File: src/rtl/pipe_buffer_ifid.sv
// IF/ID pipeline buffer: registered main stage plus one skid entry, valid/ready on both sides, flush-to-NOP.
// Optional stall/flush perf counters are built only when IFID_PERF_CNT_EN is defined.
module pipe_buffer_ifid #(
  parameter int                 INSTR_W   = 16,
  parameter int                 CTRL_W    = 1,
  parameter int                 PC_W      = 16,
  parameter logic [INSTR_W-1:0] NOP_INSTR = '0,
  parameter int                 CNT_W     = 16
) (
  input  logic               clk_i,
  input  logic               rst_i,
  input  logic [INSTR_W-1:0] in_instr_i,
  input  logic [CTRL_W-1:0]  in_ctrl_i,
  input  logic [PC_W-1:0]    in_pc_i,
  input  logic               in_valid_i,
  output logic               in_ready_o,
  input  logic               flush_i,
  output logic [INSTR_W-1:0] out_instr_o,
  output logic [CTRL_W-1:0]  out_ctrl_o,
  output logic [PC_W-1:0]    out_pc_o,
  output logic               out_valid_o,
  input  logic               out_ready_i,
  output logic [CNT_W-1:0]   stall_count_o,
  output logic [CNT_W-1:0]   flush_count_o
);

  localparam int E_W = INSTR_W + CTRL_W + PC_W;
  localparam logic [E_W-1:0] NOP_ENTRY = {NOP_INSTR, {CTRL_W{1'b0}}, {PC_W{1'b0}}};

  typedef enum logic [1:0] {EMPTY, ONE, FULL} state_t;

  state_t         state_q, state_d;
  logic [E_W-1:0] main_q, main_d;
  logic [E_W-1:0] skid_q, skid_d;
  logic [E_W-1:0] in_entry;
  logic           push, pop;

  assign in_entry    = {in_instr_i, in_ctrl_i, in_pc_i};
  assign out_valid_o = (state_q != EMPTY);
  assign in_ready_o  = (state_q != FULL);
  assign push        = in_valid_i & in_ready_o;
  assign pop         = out_valid_o & out_ready_i;

  assign {out_instr_o, out_ctrl_o, out_pc_o} = main_q;

  always_comb begin
    state_d = state_q;
    main_d  = main_q;
    skid_d  = skid_q;
    if (flush_i) begin
      // Flush wins over everything: held and incoming entries are dropped.
      state_d = EMPTY;
      main_d  = NOP_ENTRY;
      skid_d  = '0;
    end else begin
      unique case (state_q)
        EMPTY: begin
          if (push) begin
            state_d = ONE;
            main_d  = in_entry;
          end
        end
        ONE: begin
          if (push && pop) begin
            main_d = in_entry;
          end else if (push) begin
            state_d = FULL;
            skid_d  = in_entry;
          end else if (pop) begin
            state_d = EMPTY;
            main_d  = NOP_ENTRY;
          end
        end
        FULL: begin
          if (pop) begin
            state_d = ONE;
            main_d  = skid_q;
          end
        end
        default: begin
          state_d = EMPTY;
          main_d  = NOP_ENTRY;
          skid_d  = '0;
        end
      endcase
    end
  end

  always_ff @(posedge clk_i or posedge rst_i) begin
    if (rst_i) begin
      state_q <= EMPTY;
      main_q  <= NOP_ENTRY;
      skid_q  <= '0;
    end else begin
      state_q <= state_d;
      main_q  <= main_d;
      skid_q  <= skid_d;
    end
  end

`ifdef IFID_PERF_CNT_EN
  logic [CNT_W-1:0] stall_cnt_q, stall_cnt_d;
  logic [CNT_W-1:0] flush_cnt_q, flush_cnt_d;

  // Saturating counters; only reset clears them.
  always_comb begin
    stall_cnt_d = stall_cnt_q;
    flush_cnt_d = flush_cnt_q;
    if (out_valid_o && !out_ready_i && (stall_cnt_q != {CNT_W{1'b1}}))
      stall_cnt_d = stall_cnt_q + CNT_W'(1);
    if (flush_i && (flush_cnt_q != {CNT_W{1'b1}}))
      flush_cnt_d = flush_cnt_q + CNT_W'(1);
  end

  always_ff @(posedge clk_i or posedge rst_i) begin
    if (rst_i) begin
      stall_cnt_q <= '0;
      flush_cnt_q <= '0;
    end else begin
      stall_cnt_q <= stall_cnt_d;
      flush_cnt_q <= flush_cnt_d;
    end
  end

  assign stall_count_o = stall_cnt_q;
  assign flush_count_o = flush_cnt_q;
`else
  assign stall_count_o = '0;
  assign flush_count_o = '0;
`endif

endmodule

File: config.mk
export PLATFORM = ihp-sg13g2
export DESIGN_NAME = pipe_buffer_ifid
export DESIGN_NICKNAME = d
export VERILOG_FILES = /design/src/rtl/pipe_buffer_ifid.sv
export SDC_FILE = /design/constraint.sdc
export NUM_CORES = 1
export LEC_CHECK = 0
export BUFFER_PORTS_ARGS = -buffer_cell sg13g2_buf_2
export CORE_MARGIN = 20
export CORE_UTILIZATION = 40
export CTS_CLUSTER_DIAMETER = 150
export DETAILED_ROUTE_END_ITERATION = 10
export GPL_TIMING_DRIVEN = 0
export PLACE_DENSITY = 0.72
export SYNTH_ARGS = -nofsm -noshare
export SYNTH_HDL_FRONTEND = slang
export SYNTH_SLANG_ARGS = --single-unit
File: constraint.sdc
create_clock -name clk_i -period 4.1 [get_ports clk_i]
set_input_delay 0.41 -clock clk_i [delete_from_list [all_inputs] [get_ports clk_i]]
set_output_delay 0.41 -clock clk_i [all_outputs]
set_load 0.03 [all_outputs]
==> flow_metrics.env, run 1 <==
export IMPL_worstSetupStartpointType="register"
export IMPL_synth_top_cell_by_area="dfrbpq_1"
export IMPL_violations="fanout limit"
export IMPL_drv_fanout=1
export IMPL_yosys_warnings=1
export IMPL_core_area_um2=16000
export IMPL_ir_drop_uv=2710
export IMPL_synth_common_cells="dfrbpq_1 (68), mux2_1 (66), a21oi_1 (36), buf_1 (36), nor2_1 (36)"
export IMPL_ys_seq_elements=68
export IMPL_place_gp_congestion=0.527
export IMPL_drive_above_1_share_pct=22.2
export IMPL_slew_headroom_pct=86.8
export IMPL_dpl_cell_area_um2=7730
export IMPL_max_freq_mhz=511
export IMPL_drc=0
export IMPL_synthFlopType="dfrbpq_1"
export IMPL_drt_iter0_drc=117
export IMPL_synth_top_cell_area_share_pct=50.5
export IMPL_ios=105
export IMPL_grt_start_max_net_pins=17
export IMPL_clkTransAtPathRegs_ns=0.03
export IMPL_worstPathArrival_ns=1.55
export IMPL_cts_tree="built"
export IMPL_clock_path_buffers=2
export IMPL_required_ns=3.69
export IMPL_row_count=33
export IMPL_ctsRootBufferMaster="buf_4"
export IMPL_total_power_uw=1760
export IMPL_status="complete, but fails checks"
export IMPL_setup_viol=0
export IMPL_dp_cells=488
export IMPL_synth_area_top_cells="dfrbpq_1 (50%), mux2_1 (18%), a22oi_1 (5.4%)"
export IMPL_numPortBuffers=72
export IMPL_start_util_pct=41.3
export IMPL_hold_class="register to register"
export IMPL_cts_resized=0
export IMPL_period_share_pct=47.7
export IMPL_cts_hold_buf=0
export IMPL_avgSynthCellArea_um2=18.9
export IMPL_yosysSeqAreaShare_pct=50.5
export IMPL_insertion_delay_ns=0.33
export IMPL_dieArea_um2=28400
export IMPL_end_kind="output port"
export IMPL_wl_per_cell_um=28.2
export IMPL_leakagePower_uw=0.539
export IMPL_grt_util_all_layers_pct=7.16
export IMPL_overflow=0
export IMPL_slowest_delay_ns=0.25
export IMPL_powerDensity_nw_per_um2=215
export IMPL_ant_nets=0
export IMPL_min_period_ns=1.96
export IMPL_worstPathMaxFanout=8
export IMPL_cts_buffers_inserted=17
export IMPL_postCtsSetupRepairBufs=0
export IMPL_rsz0062_at_grt="false"
export IMPL_syn2layout_area_growth_pct=24.1
export IMPL_synthMostInstantiatedCell="dfrbpq_1"
export IMPL_place_hpwl_um=11400
export IMPL_cpMaxStageDelayCell="dfrbpq_1"
export IMPL_final_util_pct=51.2
export IMPL_routed_wl_um=14600
export IMPL_drtPass1Iterations=4
export IMPL_multiInputGateArea_um2=2610
export IMPL_seq_area_um2=3330
export IMPL_cp_num_buf_inv=5
export IMPL_cts_htree_levels=4
export IMPL_cp_cell_sequence="buf_8, buf_1, buf_2, buf_1, or2_1, buf_2"
export IMPL_fin_cells=517
export IMPL_synth_cell_types=22
export IMPL_synth_area_um2=6600
export IMPL_die_w_um=168
export IMPL_grt_pass1_wl_um=22300
export IMPL_nWellTaps=0
export IMPL_synth_cells=350
export IMPL_crit_family="buffers and inverters"
export IMPL_antenna_found_initial=0
export IMPL_critPathKind="register to output port"
export IMPL_grt_pass1_vias=3186
export IMPL_final_nets=545
export IMPL_max_cap_viol_count=0
export IMPL_die_y_um=168
export IMPL_clock_sinks=68
export IMPL_final_hold_viol_count=0
export IMPL_via_count=2914
export IMPL_slew_viol_final=0
export IMPL_num_antenna_cells=0
export IMPL_fill_cells=912
export IMPL_fin_area_um2=8190
export IMPL_skew_ns=0.00321
export IMPL_worstMarginPinSlew_ns=0.332
export IMPL_fin_setup_tns_ns=0
export IMPL_via_per_inst=5.64
layout make-up:
| type | count | share of cell area (%) |
|---|---|---|
| clock buffers | 17 | 4.78 |
| flip-flops and latches | 68 | 40.7 |
| clock inverters | 12 | 0.797 |
| multi-input cells | 218 | 31.8 |
| repair buffers | 107 | 11.1 |
| inverters | 5 | 0.487 |
| tie cells | 32 | 2.83 |
| plain buffers | 58 | 7.55 |
per-layer routing:
layer   up-vias  GRT usage (%)  wire length, um
Metal1     1537              -                -
Metal2     1342           17.3             7700
Metal3       35           11.9             6730
Metal4        0              0              146
Metal5        -              0                0
where the power goes:
part | total, uW | switching, uW | internal (uW)
clock | 495 | 192 | 303
sequential | 997 | 20.4 | 976
combinational | 270 | 161 | 109
tightest hold or removal path, cell delays in order, from the launching register on:
cell,delay [ns]
dfrbpq_1,0.18
nor2_1,0.06
a21oi_1,0.03
cells by family after synthesis:
family | Yosys count | synth area share (%)
XOR/XNOR | 1 | 0.220
AND/OR/NAND/NOR | 78 | 10.1
flip-flops | 68 | 50.5
buffers and inverters | 63 | 9.98
other | 1 | 0.110
AO/OA/AOI/OAI | 73 | 11.0
multiplexers | 66 | 18.1
sequential cells by signal, summed over array words and instances (netlist names):
signal	flops
state_q	2
skid_q	33
main_q	33
cells in the final DEF (no fill, tap or decap), types with 2 or more instances in the layout:
cell type	instances
inv_1	16
buf_8	24
dfrbpq_1	68
nor2_1	36
o21ai_1	3
tielo	32
buf_2	84
buf_4	2
and2_1	34
mux2_1	66
nor2b_1	4
buf_1	71
a21oi_1	36
a22oi_1	33
stage by stage:
step | hold WS (ns) | setup WS, ns
CTS | 0.296 | 2.13
finish | 0.304 | 2.14
global placement | 0.291 | 1.77
detailed placement | 0.292 | 2.40
floorplan | 0.299 | 2.29
global route | 0.291 | 2.04
final timing paths:
kind	slack, ns	cells after the start	start	end
worst min register to register	0.30	2	main_q[28]$_DFFE_PP0P_	main_q[28]$_DFFE_PP0P_
worst min-delay path	0.30	2	main_q[28]$_DFFE_PP0P_	main_q[28]$_DFFE_PP0P_
max in group asynchronous	2.84	6	rst_i	main_q[1]$_DFFE_PP0P_
min in group asynchronous	0.42	3	rst_i	main_q[18]$_DFFE_PP0P_
worst max-delay path	2.14	6	state_q[1]$_DFFE_PP0P_	out_valid_o
worst max register to register	2.41	10	state_q[0]$_DFFE_PP0P_	main_q[10]$_DFFE_PP0P_
Note: power is estimated with default switching activity, not from simulation.
==> run 2, diff against run 1 <==
==> constraint.sdc (replaced) <==
create_clock -name clk_i -period 1.8 [get_ports clk_i]
set_input_delay 0.18 -clock clk_i [delete_from_list [all_inputs] [get_ports clk_i]]
set_output_delay 0.18 -clock clk_i [all_outputs]
set_load 0.03 [all_outputs]
==> run 2 against run 1 <==
The run still ends with fanout limit unresolved; sequential power grew 130%; global-route usage did not move; via count rose by 0.17%; final area hardly changed; clock power rose by 130%; power increased by 130%; critical path depth stayed put; count of clock-buffer cells in the layout unchanged; largest cell class unchanged.
==> flow_metrics.env, run 2 (synthesis gave the netlist of run 1 again) <==
export IMPL_hold_class="input pin to register"
export IMPL_timing_rr_end="main_q[10]$_DFFE_PP0P_"
export IMPL_combinationalPowerShare_pct=15.3
export IMPL_end_kind="output port"
export IMPL_drt_iter0_drc=119
export IMPL_pwr_share_clk_pct=28.1
export IMPL_fill_cells=912
export IMPL_rrSetupSlack_ns=0.23
export IMPL_p_int_uw=3160
export IMPL_dieArea_um2=28400
export IMPL_max_freq_mhz=616
export IMPL_slew_viol_final=0
export IMPL_cts_tree="built"
export IMPL_cts_resized=0
export IMPL_grt_pass1_wl_um=22300
export IMPL_insertion_delay_ns=0.33
export IMPL_drtPass1Iterations=4
export IMPL_die_y_um=168
export IMPL_fin_area_um2=8200
export IMPL_postCtsSetupRepairBufs=0
export IMPL_routed_wl_um=14600
export IMPL_layout_commonest_cell="buf_2"
export IMPL_cts_htree_levels=4
export IMPL_rsz0062_at_grt="false"
export IMPL_dp_cells=488
export IMPL_place_hpwl_um=11400
export IMPL_worstMarginPinSlew_ns=0.332
export IMPL_final_hold_viol_count=0
export IMPL_final_cell_mix="buf_2 (86), buf_1 (69), dfrbpq_1 (68)"
export IMPL_ir_drop_uv=6170
export IMPL_required_ns=1.62
export IMPL_overflow=0
export IMPL_setup_viol=0
export IMPL_numPortBuffers=72
export IMPL_whs_endpoint="main_q[8]$_DFFE_PP0P_"
export IMPL_final_nets=545
export IMPL_hold_depth=3
export IMPL_nWellTaps=0
export IMPL_cts_hold_buf=0
export IMPL_grt_pass1_vias=3186
export IMPL_slew_headroom_pct=86.8
export IMPL_via_count=2919
export IMPL_die_w_um=168
export IMPL_drc=0
export IMPL_violations="fanout limit"
export IMPL_top_regs="main_q: 33 flops, skid_q: 33 flops, state_q: 2 flops"
export IMPL_powerDensity_nw_per_um2=489
export IMPL_grt_start_max_net_pins=17
export IMPL_max_cap_viol_count=0
export IMPL_clock_sinks=68
export IMPL_seqPwrFrac_pct=56.6
export IMPL_clock_path_buffers=2
export IMPL_row_count=33
export IMPL_place_gp_congestion=0.527
export IMPL_syn2layout_area_growth_pct=24.1
export IMPL_worstHoldStart="in_pc_i[8]"
export IMPL_via_per_inst=5.65
export IMPL_drive_above_1_share_pct=22.6
export IMPL_ant_nets=0
export IMPL_critPathKind="register to output port"
export IMPL_cts_buffers_inserted=17
export IMPL_status="complete, but fails checks"
export IMPL_worstPathArrival_ns=1.44
export IMPL_r2r_start="state_q[0]$_DFFE_PP0P_"
export IMPL_wl_per_cell_um=28.2
export IMPL_power_share_switching_pct=21.2
export IMPL_worstPathMaxFanout=8
export IMPL_worstSetupStartpointType="register"
export IMPL_rr_worst_depth=10
export IMPL_clkTransAtPathRegs_ns=0.03
export IMPL_dpl_cell_area_um2=7730
export IMPL_num_antenna_cells=0
export IMPL_min_period_ns=1.62
export IMPL_start_util_pct=41.3
export IMPL_ctsRootBufferMaster="buf_4"
export IMPL_period_share_pct=90.2
export IMPL_core_area_um2=16000
export IMPL_leakagePower_uw=0.539
export IMPL_skew_ns=0.00321
export IMPL_ios=105
export IMPL_antenna_found_initial=0
export IMPL_drv_fanout=1
export IMPL_p_switching_uw=849
export IMPL_fin_cells=517
export IMPL_grt_util_all_layers_pct=7.16
## run 2: changes by cell type in the layout (fill, tap and decap cells not counted)
cell	before	now
buf_2	84	86
buf_1	71	69
## run 2: worst max path at each step
stage                           startpoint                      to  slack, ns  cells after the start
CTS                 state_q[1]$_DFFE_PP0P_             out_valid_o       0.06                      6
global route        state_q[0]$_DFFE_PP0P_  main_q[10]$_DFFE_PP0P_       0.04                     10
global placement                     rst_i   skid_q[6]$_DFFE_PP0P_      -0.30                      2
floorplan                            rst_i   main_q[0]$_DFFE_PP0P_       0.22                      1
finish              state_q[1]$_DFFE_PP0P_             out_valid_o       0.18                      6
detailed placement  state_q[0]$_DFFE_PP0P_  main_q[10]$_DFFE_PP0P_       0.10                     10
## run 2: power by group through the flow
stage / clock (uW) / combinational, uW / sequential [uW]
floorplan: 0 / 297 / 2390
global placement: 0 / 577 / 2290
detailed placement: 0 / 614 / 2290
CTS: 1150 / 616 / 2270
global route: 1220 / 665 / 2280
finish: 1130 / 615 / 2270
## run 2: critical path: stages (launching register included)
cell      delay [ns]
dfrbpq_1        0.25
buf_8           0.11
buf_1           0.21
buf_2           0.16
buf_2           0.16
or2_1           0.11
buf_2           0.11
## run 2: final cells by class
type | instances | area, um^2 | area share (%)
buffer | 58 | 619 | 7.55
clock buffer | 17 | 392 | 4.78
clock inverter | 12 | 65.3 | 0.797
inverter | 5 | 39.9 | 0.487
multi-input combinational | 218 | 2610 | 31.8
sequential | 68 | 3330 | 40.6
tie | 32 | 232 | 2.83
timing repair buffer | 107 | 911 | 11.1
## run 2: layer usage
metal | GRT usage [%] | wire length, um | vias up
Metal5 | 0 | 0 | -
Metal4 | 0 | 157 | 0
Metal3 | 11.9 | 6730 | 40
Metal2 | 17.3 | 7680 | 1343
Metal1 | - | - | 1536
## run 2: metrics by stage
stage / total power, uW / utilization [%] / hold WS (ns) / TNS, ns / worst slack [ns]
6_report: 4010 / 51.3 / 0.0845 / 0 / 0.177
5_1_grt: 4160 / 51.3 / 0.0606 / 0 / 0.0436
4_1_cts: 4040 / 51.2 / 0.0664 / 0 / 0.0558
3_5_place_dp: 2900 / 48.4 / 0.292 / 0 / 0.105
3_3_place_gp: 2870 / 46.8 / 0.291 / -19.07 / -0.301
2_1_floorplan: 2680 / - / 0.299 / 0 / 0.224
==> run 3, diff against run 2 <==
--- a/config.mk
+++ b/config.mk
@@ -5,9 +5,11 @@
 export SDC_FILE = /design/constraint.sdc
 export NUM_CORES = 1
 export LEC_CHECK = 0
+export ABC_CLOCK_PERIOD_IN_PS = 1800
 export BUFFER_PORTS_ARGS = -buffer_cell sg13g2_buf_2
 export CORE_MARGIN = 20
 export CORE_UTILIZATION = 40
+export CTS_BUF_LIST = sg13g2_buf_16
 export CTS_CLUSTER_DIAMETER = 150
 export DETAILED_ROUTE_END_ITERATION = 10
 export GPL_TIMING_DRIVEN = 0
==> run 3 against run 2 <==
The flow still finishes with violations (fanout limit); global-route usage is 0.13 points higher; count of clock-buffer cells in the layout stayed put; largest power group unchanged; highest routed layer unchanged; sequential share of layout area is 1.8 points lower.
==> flow_metrics.env, run 3 (synthesis gave the netlist of run 1 again) <==
export IMPL_status="complete, but fails checks"
export IMPL_violations="fanout limit"
export IMPL_postCtsSetupRepairBufs=0
export IMPL_drt_iter0_drc=71
export IMPL_period_share_pct=88.3
export IMPL_drive_above_1_share_pct=22.4
export IMPL_via_per_inst=5.56
export IMPL_cp_cell_sequence="buf_8, buf_1, buf_2, buf_1, or2_1, buf_2"
export IMPL_dp_cells=488
export IMPL_fin_area_um2=8570
export IMPL_rr_worst_depth=10
export IMPL_numPortBuffers=72
export IMPL_cts_hold_buf=0
export IMPL_row_count=33
export IMPL_cts_resized=0
export IMPL_worstMarginPinSlew_ns=0.332
export IMPL_ir_drop_uv=9450
export IMPL_drv_fanout=1
export IMPL_grt_pass1_vias=3185
export IMPL_cts_htree_levels=4
export IMPL_drtPass1Iterations=4
export IMPL_p_switching_uw=965
export IMPL_antenna_found_initial=0
export IMPL_final_nets=545
export IMPL_seqPwrFrac_pct=47.2
export IMPL_power_share_switching_pct=20.0
export IMPL_final_hold_viol_count=0
export IMPL_skew_ns=0.00582
export IMPL_powerDensity_nw_per_um2=562
export IMPL_end_kind="output port"
export IMPL_overflow=0
export IMPL_wl_per_cell_um=28.4
export IMPL_cts_buffers_inserted=17
export IMPL_fin_cells=517
export IMPL_nWellTaps=0
export IMPL_clock_sinks=68
export IMPL_place_gp_congestion=0.527
export IMPL_hold_depth=3
export IMPL_max_cap_viol_count=0
export IMPL_insertion_delay_ns=0.21
export IMPL_ios=105
export IMPL_ctsRootBufferMaster="buf_16"
export IMPL_slowest_delay_ns=0.25
export IMPL_cts_tree="built"
export IMPL_clkTransAtPathRegs_ns=0.02
export IMPL_cpMaxStageDelayCell="dfrbpq_1"
export IMPL_grt_start_max_net_pins=17
export IMPL_grt_pass1_wl_um=22500
export IMPL_layout_commonest_cell="buf_2"
export IMPL_rsz0062_at_grt="false"
export IMPL_route_metal4_wl_um=81
export IMPL_routed_wl_um=14700
export IMPL_min_period_ns=1.59
export IMPL_setup_viol=0
export IMPL_top_regs="main_q: 33 flops, skid_q: 33 flops, state_q: 2 flops"
export IMPL_fin_setup_tns_ns=0
export IMPL_slew_headroom_pct=86.8
export IMPL_final_cell_mix="buf_2 (85), buf_1 (70), dfrbpq_1 (68)"
export IMPL_die_y_um=168
export IMPL_p_int_uw=3860
export IMPL_max_freq_mhz=629
export IMPL_place_hpwl_um=11400
export IMPL_drc=0
export IMPL_dpl_cell_area_um2=7730
export IMPL_start_util_pct=41.3
export IMPL_critPathKind="register to output port"
export IMPL_wl_metal3_um=6760
export IMPL_pwr_share_clk_pct=40.0
export IMPL_hold_class="input pin to register"
export IMPL_die_w_um=168
export IMPL_via_count=2873
export IMPL_slew_viol_final=0
export IMPL_syn2layout_area_growth_pct=29.8
export IMPL_num_antenna_cells=0
export IMPL_core_area_um2=16000
export IMPL_grt_util_all_layers_pct=7.29
export IMPL_wirelength_metal2_um=7860
export IMPL_required_ns=1.62
export IMPL_total_power_uw=4820
export IMPL_combinationalPowerShare_pct=12.8
export IMPL_worstSetupStartpointType="register"
export IMPL_dieArea_um2=28400
export IMPL_worstPathArrival_ns=1.41
export IMPL_ant_nets=0
export IMPL_worstPathMaxFanout=8
export IMPL_leakagePower_uw=0.530
export IMPL_clock_path_buffers=2
[run 3: cell types whose count changed in the layout (fill, tap and decap cells not counted)]
cell / change
buf_2: -1
buf_4: -1
buf_1: +1
buf_8: -16
buf_16: +17
[run 3: path summary, 6_finish.rpt]
check	from	end	slack (ns)
worst max-delay path	state_q[1]$_DFFE_PP0P_	out_valid_o	0.21
worst min-delay path	in_instr_i[9]	main_q[26]$_DFFE_PP0P_	0.21
worst max register to register	state_q[0]$_DFFE_PP0P_	main_q[10]$_DFFE_PP0P_	0.22
worst min register to register	main_q[19]$_DFFE_PP0P_	main_q[19]$_DFFE_PP0P_	0.30
max in group asynchronous	rst_i	main_q[6]$_DFFE_PP0P_	0.63
min in group asynchronous	rst_i	main_q[18]$_DFFE_PP0P_	0.32
[run 3: power by group through the flow]
stage	logic [uW]	registers (uW)	clock network [uW]
6_report	615	2280	1930
5_1_grt	667	2290	2020
4_1_cts	617	2280	1960
3_5_place_dp	614	2290	0
3_3_place_gp	577	2290	0
2_1_floorplan	297	2390	0
[run 3: layer usage]
| metal | track usage (%) | share of wire (%) | vias to the layer above |
|---|---|---|---|
| Metal1 | - | - | 1536 |
| Metal2 | 17.8 | 53 | 1313 |
| Metal3 | 12.0 | 46 | 24 |
| Metal4 | 0 | 0.55 | 0 |
| Metal5 | 0 | 0 | - |
[run 3: final cells by class]
class,instances,area [um^2]
Buffer,58,619
Tie cell,32,232
Multi-Input combinational cell,218,2610
Fill cell,873,7410
Clock buffer,17,771
Sequential cell,68,3330
Inverter,5,39.9
Clock inverter,12,65.3
Timing Repair Buffer,107,909
[run 3: through the flow]
step	util [%]	hold WS, ns	worst slack, ns
2_1_floorplan	-	0.299	0.224
3_3_place_gp	46.8	0.291	-0.301
3_5_place_dp	48.4	0.292	0.105
4_1_cts	53.6	0.184	0.0958
5_1_grt	53.6	0.193	0.0467
6_report	53.6	0.208	0.211
[run 3: worst max-delay path, delay by kind of cell, from the launching register on]
kind          cells  cell delay [ns]
simple gates      1             0.13
flops             1             0.25
buf+inv           5             0.81
